`src/rtl/riscv_constants.sv`:
```
`default_nettype none
// ============================================================================
// Module      : riscv_constants (package)
// Description : Shared encodings for the writeback path. Holds the writeback
//               source select, the register-file write-port grant encoding,
//               auxiliary buffer sizing and a small register helper.
// Revision    : 1.0 - initial release
// ============================================================================
package riscv_constants;

    // Pipeline writeback source select
    typedef enum logic [1:0] {
        WB_ALU = 2'd0,
        WB_MEM = 2'd1,
        WB_PC  = 2'd2
    } wb_sel_e;

    // Owner of the register-file write port in a given cycle
    typedef enum logic [1:0] {
        GRANT_NONE = 2'd0,
        GRANT_PIPE = 2'd1,
        GRANT_AUX  = 2'd2
    } wb_grant_e;

    // Auxiliary result buffer depth (count register is 2 bits wide)
    localparam logic [1:0] c_AUX_DEPTH = 2'd2;

    // Register-file address width
    localparam int c_REG_ADDR_W = 5;

    // x0 is hard-wired to zero: writes to it are consumed but never issued
    function automatic logic is_x0(input logic [c_REG_ADDR_W-1:0] rd);
        return (rd == '0);
    endfunction

endpackage
`default_nettype wire

```
`src/rtl/riscv_wb_mux.sv`:
```
`default_nettype none
// ============================================================================
// Module      : riscv_wb_mux
// Description : Pipeline writeback source mux. Selects the memory load data,
//               the return address (pc+4) or the ALU result.
// Ports       : wb_sel    - writeback source select
//               alu_out   - ALU result
//               data      - memory load data
//               pc_plus4  - link address
//               wb_data   - selected writeback value
// Revision    : 1.0 - initial release
// ============================================================================
module riscv_wb_mux
    import riscv_constants::*;
#(
    parameter int WORD_LENGTH = 32
) (
    input  wb_sel_e                wb_sel,
    input  logic [WORD_LENGTH-1:0] alu_out,
    input  logic [WORD_LENGTH-1:0] data,
    input  logic [WORD_LENGTH-1:0] pc_plus4,
    output logic [WORD_LENGTH-1:0] wb_data
);

    always_comb begin
        wb_data = alu_out;
        case (wb_sel)
            WB_MEM:  wb_data = data;
            WB_PC:   wb_data = pc_plus4;
            default: wb_data = alu_out;
        endcase
    end

endmodule
`default_nettype wire

```
`src/rtl/riscv_wb_arbiter.sv`:
```
`default_nettype none
// ============================================================================
// Module      : riscv_wb_arbiter
// Description : Shares the single register-file write port between the
//               in-order pipeline writeback and a long-latency auxiliary
//               unit. Aux results wait in a 2-entry FIFO; the pipeline has
//               priority unless the FIFO is full or its head has waited
//               STARVE_LIMIT cycles, in which case the head is written and
//               the pipeline is stalled.
// Ports       : clk, rst_n                 - clock, async active-low reset
//               a_valid/a_rd/a_wb_sel      - pipeline writeback request
//               a_alu_out/a_data/a_pc_plus4- pipeline candidate results
//               a_stall                    - pipeline must hold WB stage
//               b_valid/b_rd/b_data        - aux result offer
//               b_ready                    - aux buffer can accept
//               rf_we/rf_waddr/rf_wdata    - registered RF write port
// Revision    : 1.0 - initial release
// ============================================================================
module riscv_wb_arbiter
    import riscv_constants::*;
#(
    parameter int WORD_LENGTH  = 32,
    parameter int STARVE_LIMIT = 4
) (
    input  logic                   clk,
    input  logic                   rst_n,
    input  logic                   a_valid,
    input  logic [4:0]             a_rd,
    input  wb_sel_e                a_wb_sel,
    input  logic [WORD_LENGTH-1:0] a_alu_out,
    input  logic [WORD_LENGTH-1:0] a_data,
    input  logic [WORD_LENGTH-1:0] a_pc_plus4,
    output logic                   a_stall,
    input  logic                   b_valid,
    output logic                   b_ready,
    input  logic [4:0]             b_rd,
    input  logic [WORD_LENGTH-1:0] b_data,
    output logic                   rf_we,
    output logic [4:0]             rf_waddr,
    output logic [WORD_LENGTH-1:0] rf_wdata
);

    localparam int c_STARVE_W = $clog2(STARVE_LIMIT + 1);
    localparam logic [c_STARVE_W-1:0] c_STARVE_MAX = c_STARVE_W'(STARVE_LIMIT);

    // Aux FIFO state
    logic [4:0]             r_fifo_rd   [0:1];
    logic [WORD_LENGTH-1:0] r_fifo_data [0:1];
    logic                   r_wr_ptr;
    logic                   r_rd_ptr;
    logic [1:0]             r_count;
    logic [c_STARVE_W-1:0]  r_starve;

    // Registered write port
    logic                   r_rf_we;
    logic [4:0]             r_rf_waddr;
    logic [WORD_LENGTH-1:0] r_rf_wdata;

    logic                   w_empty;
    logic                   w_full;
    logic                   w_force;
    logic                   w_push;
    logic                   w_pop;
    wb_grant_e              w_grant;
    logic [WORD_LENGTH-1:0] w_pipe_data;
    logic [4:0]             w_sel_rd;
    logic [WORD_LENGTH-1:0] w_sel_data;

    riscv_wb_mux #(
        .WORD_LENGTH (WORD_LENGTH)
    ) u_wb_mux (
        .wb_sel   (a_wb_sel),
        .alu_out  (a_alu_out),
        .data     (a_data),
        .pc_plus4 (a_pc_plus4),
        .wb_data  (w_pipe_data)
    );

    assign w_empty = (r_count == 2'd0);
    assign w_full  = (r_count == c_AUX_DEPTH);
    assign w_force = w_full || (r_starve == c_STARVE_MAX);

    // Fixed priority: a forced aux grant beats the pipeline, otherwise the
    // pipeline wins and the aux buffer only drains on idle pipeline cycles.
    always_comb begin
        w_grant = GRANT_NONE;
        if (w_force && !w_empty) begin
            w_grant = GRANT_AUX;
        end else if (a_valid) begin
            w_grant = GRANT_PIPE;
        end else if (!w_empty) begin
            w_grant = GRANT_AUX;
        end
    end

    // Only registered state and a_valid feed the stall, never b_valid.
    assign a_stall = w_force && !w_empty && a_valid;
    assign b_ready = !w_full;

    assign w_push = b_valid && b_ready;
    assign w_pop  = (w_grant == GRANT_AUX);

    always_comb begin
        w_sel_rd   = a_rd;
        w_sel_data = w_pipe_data;
        if (w_grant == GRANT_AUX) begin
            w_sel_rd   = r_fifo_rd[r_rd_ptr];
            w_sel_data = r_fifo_data[r_rd_ptr];
        end
    end

    // Storage needs no reset: occupancy is tracked by r_count alone.
    always_ff @(posedge clk) begin
        if (w_push) begin
            r_fifo_rd[r_wr_ptr]   <= b_rd;
            r_fifo_data[r_wr_ptr] <= b_data;
        end
    end

    always_ff @(posedge clk or negedge rst_n) begin
        if (!rst_n) begin
            r_wr_ptr <= 1'b0;
            r_rd_ptr <= 1'b0;
            r_count  <= 2'd0;
            r_starve <= '0;
        end else begin
            if (w_push) begin
                r_wr_ptr <= ~r_wr_ptr;
            end
            if (w_pop) begin
                r_rd_ptr <= ~r_rd_ptr;
            end
            case ({w_push, w_pop})
                2'b10:   r_count <= r_count + 2'd1;
                2'b01:   r_count <= r_count - 2'd1;
                default: r_count <= r_count;
            endcase
            // Age of the current head; a pop hands a fresh age to the next head.
            if (w_pop || w_empty) begin
                r_starve <= '0;
            end else if (r_starve != c_STARVE_MAX) begin
                r_starve <= r_starve + 1'b1;
            end
        end
    end

    // Writes to x0 consume the grant but never reach the register file.
    always_ff @(posedge clk or negedge rst_n) begin
        if (!rst_n) begin
            r_rf_we    <= 1'b0;
            r_rf_waddr <= '0;
            r_rf_wdata <= '0;
        end else begin
            r_rf_we <= (w_grant != GRANT_NONE) && !is_x0(w_sel_rd);
            if ((w_grant != GRANT_NONE) && !is_x0(w_sel_rd)) begin
                r_rf_waddr <= w_sel_rd;
                r_rf_wdata <= w_sel_data;
            end
        end
    end

    assign rf_we    = r_rf_we;
    assign rf_waddr = r_rf_waddr;
    assign rf_wdata = r_rf_wdata;

endmodule
`default_nettype wire
```
`config.mk`:
```
export PLATFORM = asap7
export DESIGN_NAME = riscv_wb_arbiter
export DESIGN_NICKNAME = d
export VERILOG_FILES = /design/src/rtl/riscv_constants.sv /design/src/rtl/riscv_wb_mux.sv /design/src/rtl/riscv_wb_arbiter.sv
export SDC_FILE = /design/constraint.sdc
export NUM_CORES = 1
export LEC_CHECK = 0
export BUFFER_PORTS_ARGS = -buffer_cell BUFx2_ASAP7_75t_R
export CAP_MARGIN = 40
export CORE_MARGIN = 1
export CORE_UTILIZATION = 51
export CORNER = WC
export CTS_BUF_LIST = BUFx2_ASAP7_75t_R
export CTS_CLUSTER_SIZE = 14
export DETAILED_ROUTE_END_ITERATION = 8
export GPL_TIMING_DRIVEN = 0
export PLACE_DENSITY_LB_ADDON = 0.1
export SLEW_MARGIN = 20
export SYNTH_ARGS = -nofsm -noshare
export SYNTH_HDL_FRONTEND = slang
export SYNTH_SLANG_ARGS = --single-unit
export TNS_END_PERCENT = 5
```
`constraint.sdc`:
```
# times in ps, capacitances in fF
create_clock -name clk -period 420 [get_ports clk]
set_input_delay 21 -clock clk [delete_from_list [all_inputs] [get_ports clk]]
set_output_delay 21 -clock clk [all_outputs]
set_load 2 [all_outputs]
```
==> results of run 1 <==
[placed cells by master, fill, tap and decap left out, drive strengths merged, types with 2 or more instances in the layout]
| cell | instances |
|---|---|
| AND2 | 42 |
| NOR2 | 76 |
| XNOR2 | 5 |
| OR3 | 6 |
| DFFASRHQN | 45 |
| AND4 | 2 |
| OA21 | 6 |
| INV | 129 |
| TIEHI | 45 |
| BUF | 549 |
| DFFHQN | 74 |
| OA211 | 101 |
| NAND2 | 68 |
| AOI21 | 3 |
| CKINVDC | 2 |
| AOI22 | 35 |
| AO21 | 110 |
| OR4 | 36 |
[layout make-up]
cell class                 count  area (um2)
clock inverter                14        1.63
multi-input combinational    498        50.4
buffer                        69        6.95
sequential                   119        38.6
fill                        1026        49.0
inverter                     117        5.22
tie                           45        1.97
clock buffer                  18        1.31
tap                          102        2.97
timing repair buffer         462        34.5
[flip-flops by register name, summed over array words and instances, names as in the netlist]
signal       count
r_count          2
r_fifo_data     64
r_fifo_rd       10
r_rd_ptr         1
r_starve         3
r_wr_ptr         1
rf_waddr         5
rf_wdata        32
rf_we            1
[worst max path at each step]
stage          startpoint      endpoint  slack, ps  cells after the start
2_1_floorplan  r_count[0]   rf_waddr[0]         -6                      8
3_3_place_gp   r_count[1]  rf_wdata[22]        -58                      7
3_5_place_dp   r_count[1]  rf_wdata[22]        -56                      7
4_1_cts        r_count[0]       a_stall        -29                      6
5_1_grt        r_count[0]       a_stall        -43                      6
6_report       r_count[0]   rf_wdata[7]        -36                      9
[per-layer routing]
metal,global-route usage (%),up-vias,share of wire (%)
M5,4.83,0,5.2
M1,-,3725,-
M7,0,-,0
M6,0,0,0
M2,29.6,4955,36
M4,3.43,130,12
M3,25.8,671,47
[cells by family after synthesis]
kind of cell           Yosys count  share of synthesized area (%)
AND/OR/NAND/NOR                234                           21.2
buffers and inverters          186                           11.5
flip-flops                     119                           38.5
XOR/XNOR                         6                          0.959
AO/OA/AOI/OAI                  258                           27.8
other                            1                         0.0436
[repair_timing]
action	in CTS	in global routing
endpoints found under the setup margin	102	83
endpoints found under the hold margin	143	25
pin swaps	6	1
cloned	3	0
setup buffers	15	0
hold buffers	203	59
[stage by stage]
step / worst slack, ps / utilization (%) / TNS [ps] / power [mW] / area (um2)
3_3_place_gp: -58.5 / 61.6 / -2018 / 1.43 / 119
2_1_floorplan: -5.91 / - / -134 / 1.26 / 102
6_report: -36.5 / 74.6 / -1133 / 1.66 / 144
5_1_grt: -43.1 / 74.6 / -1482 / 1.72 / 144
4_1_cts: -29.2 / 72.3 / -937 / 1.64 / 139
3_5_place_dp: -55.9 / 61.6 / -1974 / 1.43 / 119
[power breakdown]
group	internal, mW	switching [mW]
registers	0.499	0.0944
logic	0.494	0.411
clock network	0.0481	0.112
[critical path: stages (launching register included)]
cell	delay [ps]
DFFASRHQNx1_ASAP7_75t_R	98
BUFx6f_ASAP7_75t_R	35
INVx5_ASAP7_75t_R	12
AND4x2_ASAP7_75t_R	32
BUFx2_ASAP7_75t_R	38
OR4x1_ASAP7_75t_R	68
AND2x2_ASAP7_75t_R	45
BUFx12f_ASAP7_75t_R	33
BUFx12f_ASAP7_75t_R	31
AOI22x1_ASAP7_75t_R	22
==> out/summary.json, run 1 <==
{
  "layout.nets": 1473,
  "synthTopCellsByArea": "DFFHQNx1_ASAP7_75t_R (22%), DFFASRHQNx1_ASAP7_75t_R (17%), OA211x2_ASAP7_75t_R (12%)",
  "cts_max_path_buffers": 2,
  "final.period_utilization_pct": 109,
  "design.portCount": 184,
  "syn_area_per_cell_um2": 0.125,
  "dp.final_hpwl_um": 1960,
  "core_um2": 193,
  "seq_area_frac_synth_pct": 38.5,
  "initial_utilization_pct": 52.1,
  "syn-instance-count": 804,
  "cts-root-buf": "BUFx2_ASAP7_75t_R",
  "detail_route.iter0.violations": 185,
  "wl_m4_um": 334,
  "timing.critical_path.to_type": "flip-flop",
  "postLayoutSetupSlackWorst_ps": -36.5,
  "yosysWarningCount": 1,
  "cts_buffers": 17,
  "cp.arrival_ps": 548,
  "final_cells": 1444,
  "antenna-diode-count": 0,
  "fp.dieArea_um2": 257,
  "power_density_nw_per_um2": 11600,
  "drt_pre_antenna_iters": 4,
  "critPathLaunchType": "flip-flop",
  "post_drt_via_cell_ratio": 6.57,
  "yosys.cell_types.count": 30,
  "number_of_global_route_vias_before_repair": 8531,
  "synth_most_common_cell": "INVx1_ASAP7_75t_R",
  "wirelength_m2_um": 1010,
  "hp-class": "primary input to flip-flop",
  "timing.hold.worst.start": "a_pc_plus4[21]",
  "hold-path-cell-count": 6,
  "ys_top_cells_by_count": "INVx1_ASAP7_75t_R (115), AO21x1_ASAP7_75t_R (110), OA211x2_ASAP7_75t_R (101)",
  "run_status": "finished, violations left",
  "drt_drc_violations_left": 0,
  "drive_above_1_share_pct": 54.2,
  "die_w_um": 16.0,
  "m3RoutedLength_um": 1350,
  "hold_ws_ps": 4.75,
  "gr-usage-all-layers_pct": 13.0,
  "worst_clock_skew_ps": 12.7,
  "worst_ir_drop_vdd_uv": 3760,
  "grt_remaining_overflow": 0,
  "r2r-start": "r_count[0]",
  "number_of_rows_created_at_floorplan": 51,
  "mappedNetlistArea_um2": 100,
  "clkSinkCount": 119,
  "worst_hold_path.endpoint": "rf_wdata[21]",
  "finalWirelength_um": 2840,
  "finalSetupViolations": 44,
  "ant_nets": 0,
  "r2r.worst_path.cells": 9,
  "critPathMaxFanout": 7,
  "cp.required_ps": 512,
  "period_needed_ps": 456,
  "finalWeightedCongestion": 0.602,
  "post_synthesis_cell_type_with_the_largest_combined_area": "DFFHQNx1_ASAP7_75t_R",
  "vias_after_detailed_routing": 9481,
  "worstMarginPinSlew_ps": 119,
  "reg2reg_slack_ps": -36,
  "cts_max_level": 4,
  "asyncSetResetFlopFracSynth_pct": 37.8,
  "max_slew_margin_pct": 62.8,
  "clock.fmax_mhz": 2190,
  "placement.io_buffers": 182,
  "rsz0062_at_grt": "yes",
  "wire_per_inst_um": 1.97,
  "crit_type": "flip-flop to flip-flop",
  "synth_seq_cells": 119,
  "final_max_slew_viol_count": 0,
  "area_delta_synth_final_pct": 43.1,
  "share_of_yosys_cell_area_claimed_by_the_top_area_cell_type_pct": 21.5,
  "grt_start_max_net_pins": 45,
  "dp.cells": 1132,
  "failed_checks": "setup timing",
  "reg2reg_to": "rf_wdata[7]",
  "post_synth_top_flop": "DFFHQNx1_ASAP7_75t_R",
  "cts.reportedPaths.clkPinSlew_ps": 60,
  "maxCapViolCount": 0,
  "grt_first_pass_wirelength_um": 4280,
  "p_leak_nw": 1570,
  "die_h_um": 16.0,
  "number_of_hold_violations_in_the_final_report": 0,
  "clkLatencyLatePin_ps": 127,
  "tritoncts": "built"
}
Note: power is estimated with default switching activity, not from simulation.
==> run 2, diff against run 1 <==
Settings changed: RECOVER_POWER set to 25.
==> run 2 against run 1 <==
Net effect: the run still ends with setup timing unresolved; clock-buffer cell count unchanged; maximum frequency about the same; die area did not move; clock power is essentially flat; power barely moved; first-iteration DRC count decreased by 14%; final cell count stayed put; sequential cell count stayed put.
==> out/summary.json, run 2 (synthesized netlist as in run 1, its figures left out) <==
{
  "run_status": "finished, violations left",
  "failed_checks": "setup timing",
  "largest_reg_flops": 64,
  "number_of_hold_violations_in_the_final_report": 0,
  "crit_type": "flip-flop to flip-flop",
  "fill_cells": 1025,
  "cp.arrival_ps": 548,
  "maxCapViolCount": 0,
  "hold_ws_ps": 6.30,
  "final_design_area_no_fill_um2": 144,
  "critPathMaxFanout": 7,
  "path_delay_family": "buffers and inverters",
  "max_slew_margin_pct": 3.03,
  "hp-class": "primary input to flip-flop",
  "ant_nets": 0,
  "setup_total_negative_slack_ps": -1113,
  "seqPwrFrac_pct": 35.7,
  "hold-path-cell-count": 6,
  "p_leak_nw": 1570,
  "final_max_slew_viol_count": 0,
  "path_common_cell": "BUFx12f_ASAP7_75t_R",
  "drive_above_1_share_pct": 54.2,
  "worstMarginPinSlew_ps": 310,
  "critPathBufInv": 5,
  "area_delta_synth_final_pct": 43.0,
  "m3RoutedLength_um": 1360,
  "tritoncts": "built",
  "dp.cells": 1132,
  "fp.dieArea_um2": 257,
  "worst_ir_drop_vdd_uv": 3760,
  "area_occupied_by_multi_input_gates_um2": 50.4,
  "p_sw_mw": 0.618,
  "cts.reportedPaths.clkPinSlew_ps": 59,
  "drt_pre_antenna_iters": 4,
  "wl_m4_um": 332,
  "timing.critical_path.to_type": "flip-flop",
  "combinationalPowerShare_pct": 54.6,
  "crit_slowest_cell": "DFFASRHQNx1_ASAP7_75t_R",
  "layout.nets": 1473,
  "finalWeightedCongestion": 0.602,
  "grt_first_pass_wirelength_um": 4280,
  "finalWirelength_um": 2850,
  "design.portCount": 184,
  "timing.hold.worst.start": "a_pc_plus4[21]",
  "swShare_pct": 37.2,
  "reg2reg_to": "rf_wdata[7]",
  "worst_clock_skew_ps": 11.7,
  "finalSetupViolations": 41,
  "core_um2": 193,
  "gr-usage-all-layers_pct": 13.0,
  "rsz0062_at_grt": "yes",
  "sequential_cell_area_um2": 38.6,
  "final.period_utilization_pct": 109,
  "dpl_cell_area_um2": 119,
  "wire_per_inst_um": 1.97,
  "clkLatencyLatePin_ps": 126,
  "number_of_rows_created_at_floorplan": 51,
  "cts_buffers": 17,
  "detail_route.iter0.violations": 160,
  "dp.final_hpwl_um": 1960,
  "grt_remaining_overflow": 0,
  "clock_power_share_pct": 9.6,
  "largest-register": "r_fifo_data",
  "antenna-diode-count": 0,
  "cp.required_ps": 511,
  "die_h_um": 16.0,
  "final_cells": 1444,
  "clock.fmax_mhz": 2190,
  "placement.setup.worst_slack_ps": -55.9,
  "power_density_nw_per_um2": 11600,
  "worst_hold_path.endpoint": "rf_wdata[21]",
  "critPathLaunchType": "flip-flop",
  "period_needed_ps": 456,
  "number_of_global_route_vias_before_repair": 8531,
  "drt_drc_violations_left": 0,
  "wirelength_m2_um": 1010,
  "internal-power_mw": 1.04,
  "worstPathCellList": "BUFx6f, INVx5, AND4x2, BUFx2, OR4x1, AND2x2, BUFx12f, BUFx12f, AOI22x1",
  "die_w_um": 16.0,
  "clkSinkCount": 119,
  "initial_utilization_pct": 52.1,
  "postLayoutSetupSlackWorst_ps": -36.4,
  "r2r.worst_path.cells": 9,
  "r2r-start": "r_count[0]",
  "post_drt_via_cell_ratio": 6.60,
  "reg2reg_slack_ps": -36,
  "layout.cells.most_common": "BUFx2_ASAP7_75t_R",
  "cts-root-buf": "BUFx2_ASAP7_75t_R",
  "grt_start_max_net_pins": 45,
  "cts_max_path_buffers": 2,
  "post-route-util_pct": 74.5,
  "vias_after_detailed_routing": 9524,
  "placement.io_buffers": 182,
  "cts_max_level": 4,
  "critPathMaxStageDelay_ps": 97,
  "p_total_mw": 1.66,
  "layout_common_cells": "BUFx2_ASAP7_75t_R (511), INVx1_ASAP7_75t_R (114), AO21x1_ASAP7_75t_R (109), OA211x2_ASAP7_75t_R (101), NOR2x1_ASAP7_75t_R (75)"
}
## run 2: cell types whose count changed in the layout (fill, tap and decap cells not counted)
cell	change
BUFx2_ASAP7_75t_R	+2
BUFx3_ASAP7_75t_R	-1
BUFx6f_ASAP7_75t_R	-1
## run 2: layout make-up
class,count,area share (%)
Buffer,69,4.85
Clock buffer,18,0.914
Clock inverter,14,1.14
Inverter,117,3.64
Multi-Input combinational cell,498,35.1
Sequential cell,119,26.9
Tap cell,102,2.07
Tie cell,45,1.37
Timing Repair Buffer,462,24.0
## run 2: worst max path at each step
stage	from	to	slack (ps)	cells past startpoint
4_1_cts	r_count[0]	a_stall	-29	6
3_5_place_dp	r_count[1]	rf_wdata[22]	-56	7
5_1_grt	r_count[0]	a_stall	-43	6
6_report	r_count[0]	rf_wdata[7]	-36	9
3_3_place_gp	r_count[1]	rf_wdata[22]	-58	7
2_1_floorplan	r_count[0]	rf_waddr[0]	-6	8
## run 2: tightest hold or removal path, stage by stage
cell and delay (ps):
BUFx2_ASAP7_75t_R 24, NAND2x1_ASAP7_75t_R 13, OA211x2_ASAP7_75t_R 33, OR4x1_ASAP7_75t_R 24, OA211x2_ASAP7_75t_R 35, AOI22x1_ASAP7_75t_R 15
## run 2: per-layer routing
layer	vias up	share of wire, %	GRT usage (%)
M4	147	12	3.43
M3	689	48	25.8
M1	3725	-	-
M6	0	0	0
M5	0	5.1	4.83
M2	4963	36	29.6
M7	-	0	0
## run 2: what timing repair did
action	CTS	global route
pin swaps	6	1
gates cloned	3	0
hold buffers	203	59
endpoints found under the hold margin	143	25
endpoints found under the setup margin	102	83
setup buffers	15	0
## run 2: power groups by stage
stage                     combinational, mW  sequential [mW]  clock (mW)
after floorplan                       0.669            0.593           0
after detailed placement              0.830            0.604           0
after global placement                0.826            0.604           0
final                                 0.907            0.593       0.159
after CTS                             0.892            0.592       0.160
after global routing                  0.947            0.601       0.169
==> run 3, diff against run 2 <==
Settings changed: SKIP_LAST_GASP set to 1.
==> run 3 against run 2 <==
Net effect: the flow still finishes with violations (setup timing); largest power group unchanged; register-to-register slack hardly changed; clock skew increased by 0.90 ps; sequential cell count unchanged; power decreased by 0.34%; sequential share of layout area barely moved; critical path depth is 1 lower; core utilization is 0.14 points lower; design area down 0.18%; highest routed layer unchanged; clock power about the same; worst setup slack worse by 0.36 ps.
==> out/summary.json, run 3 (synthesized netlist as in run 1, its figures left out) <==
{
  "run_status": "finished, violations left",
  "failed_checks": "setup timing",
  "die_w_um": 16.0,
  "ant_nets": 0,
  "timing.critical_path.to_type": "flip-flop",
  "path_delay_family": "buffers and inverters",
  "worstMarginPinSlew_ps": 308,
  "cts_max_level": 4,
  "m3RoutedLength_um": 1350,
  "critPathMaxFanout": 10,
  "power_density_nw_per_um2": 11500,
  "grt_remaining_overflow": 0,
  "final.period_utilization_pct": 109,
  "critPathLaunchType": "flip-flop",
  "wire_per_inst_um": 1.96,
  "number_of_hold_violations_in_the_final_report": 0,
  "hold-path-cell-count": 6,
  "number_of_rows_created_at_floorplan": 51,
  "clock.fmax_mhz": 2190,
  "p_sw_mw": 0.616,
  "cp.required_ps": 512,
  "cts_buffers": 17,
  "cts-root-buf": "BUFx2_ASAP7_75t_R",
  "combinationalPowerShare_pct": 54.5,
  "gr-usage-all-layers_pct": 13.0,
  "tritoncts": "built",
  "initial_utilization_pct": 52.1,
  "cts.reportedPaths.clkPinSlew_ps": 60,
  "post_drt_via_cell_ratio": 6.60,
  "r2r-start": "r_count[0]",
  "grt_start_max_net_pins": 45,
  "critPathBufInv": 4,
  "reg2reg_slack_ps": -37,
  "wirelength_m2_um": 1010,
  "p_leak_nw": 1560,
  "drt_pre_antenna_iters": 4,
  "maxCapViolCount": 0,
  "clock_power_share_pct": 9.7,
  "layout.cells.most_common": "BUFx2_ASAP7_75t_R",
  "die_h_um": 16.0,
  "dp.final_hpwl_um": 1960,
  "fp.dieArea_um2": 257,
  "post-route-util_pct": 74.4,
  "reg2reg_to": "rf_wdata[7]",
  "detail_route.iter0.violations": 177,
  "cp.arrival_ps": 549,
  "drt_drc_violations_left": 0,
  "number_of_global_route_vias_before_repair": 8517,
  "worst_hold_path.endpoint": "rf_wdata[24]",
  "swShare_pct": 37.2,
  "core_um2": 193,
  "worstPathCellList": "BUFx6f, INVx5, AND4x2, BUFx2, NOR2x1, BUFx3, OA211x2, AOI22x1",
  "clkSinkCount": 119,
  "worst_clock_skew_ps": 12.6,
  "cts_max_path_buffers": 2,
  "postLayoutSetupSlackWorst_ps": -36.8,
  "grt_first_pass_wirelength_um": 4270,
  "setup_total_negative_slack_ps": -1677,
  "finalWeightedCongestion": 0.602,
  "layout.nets": 1473,
  "antenna-diode-count": 0,
  "max_slew_margin_pct": 3.66,
  "seqPwrFrac_pct": 35.9,
  "area_delta_synth_final_pct": 42.8,
  "largest-register": "r_fifo_data",
  "rsz0062_at_grt": "yes",
  "final_max_slew_viol_count": 0,
  "wl_m4_um": 333,
  "worst_ir_drop_vdd_uv": 3980,
  "clkLatencyLatePin_ps": 127,
  "internal-power_mw": 1.04,
  "highest_routed_layer": "M5",
  "period_needed_ps": 457,
  "placement.setup.worst_slack_ps": -55.9,
  "finalSetupViolations": 101,
  "design.portCount": 184,
  "vias_after_detailed_routing": 9526,
  "crit_type": "flip-flop to flip-flop",
  "r2r.worst_path.cells": 8,
  "layout_common_cells": "BUFx2_ASAP7_75t_R (519), INVx1_ASAP7_75t_R (115), AO21x1_ASAP7_75t_R (109), OA211x2_ASAP7_75t_R (101), NOR2x1_ASAP7_75t_R (76)",
  "p_total_mw": 1.65,
  "hp-class": "primary input to flip-flop",
  "critPathMaxStageDelay_ps": 103,
  "drive_above_1_share_pct": 54.1,
  "finalWirelength_um": 2840,
  "crit_slowest_cell": "DFFASRHQNx1_ASAP7_75t_R",
  "largest_reg_flops": 64,
  "placement.io_buffers": 182,
  "timing.hold.worst.start": "a_alu_out[24]"
}
-- run 3: area by class of cell --
cell class | count | area [um2]
fill | 1028 | 49.3
multi-input combinational | 498 | 50.3
tie | 45 | 1.97
tap | 102 | 2.97
clock inverter | 14 | 1.63
clock buffer | 18 | 1.31
buffer | 69 | 6.85
sequential | 119 | 38.6
timing repair buffer | 462 | 34.4
inverter | 117 | 5.19
-- run 3: power groups by stage --
| stage | sequential, mW | clock, mW | combinational [mW] |
|---|---|---|---|
| finish | 0.593 | 0.160 | 0.901 |
| global route | 0.601 | 0.169 | 0.942 |
| CTS | 0.592 | 0.160 | 0.887 |
| detailed placement | 0.604 | 0 | 0.830 |
| global placement | 0.604 | 0 | 0.826 |
| floorplan | 0.593 | 0 | 0.669 |
-- run 3: routing by layer --
layer	GRT usage [%]	vias up
M1	-	3725
M6	0	0
M4	3.43	130
M7	0	-
M2	29.5	4982
M3	25.7	689
M5	4.83	0
-- run 3: what timing repair did --
action	4_1_cts	5_1_grt
hold endpoints to repair	143	25
pin swaps	5	0
setup buffers	15	0
hold buffers	203	59
endpoints found under the setup margin	102	110
gates cloned	3	0
-- run 3: worst max-delay path by stage --
stage | startpoint | to | depth (start not counted)
floorplan | r_count[0] | rf_waddr[0] | 8
global placement | r_count[1] | rf_wdata[22] | 7
detailed placement | r_count[1] | rf_wdata[22] | 7
CTS | r_count[0] | a_stall | 6
global route | r_count[0] | a_stall | 6
finish | r_count[0] | rf_wdata[7] | 8
-- run 3: stage by stage --
step / cells / instance area (um2) / hold WS, ps
3_3_place_gp: 1132 / 119 / 61.1
5_1_grt: 1444 / 143 / 0.0335
4_1_cts: 1385 / 139 / 0.0894
3_5_place_dp: 1132 / 119 / 61.4
6_report: 1444 / 143 / 5.35
2_1_floorplan: 848 / 102 / -7.25
-- run 3: worst reg2reg max path: stages (launching register included) --
cell and delay (ps):
DFFASRHQNx1_ASAP7_75t_R 103, BUFx6f_ASAP7_75t_R 39, INVx5_ASAP7_75t_R 13, AND4x2_ASAP7_75t_R 59
BUFx2_ASAP7_75t_R 38, NOR2x1_ASAP7_75t_R 36, BUFx3_ASAP7_75t_R 54, OA211x2_ASAP7_75t_R 57
AOI22x1_ASAP7_75t_R 24
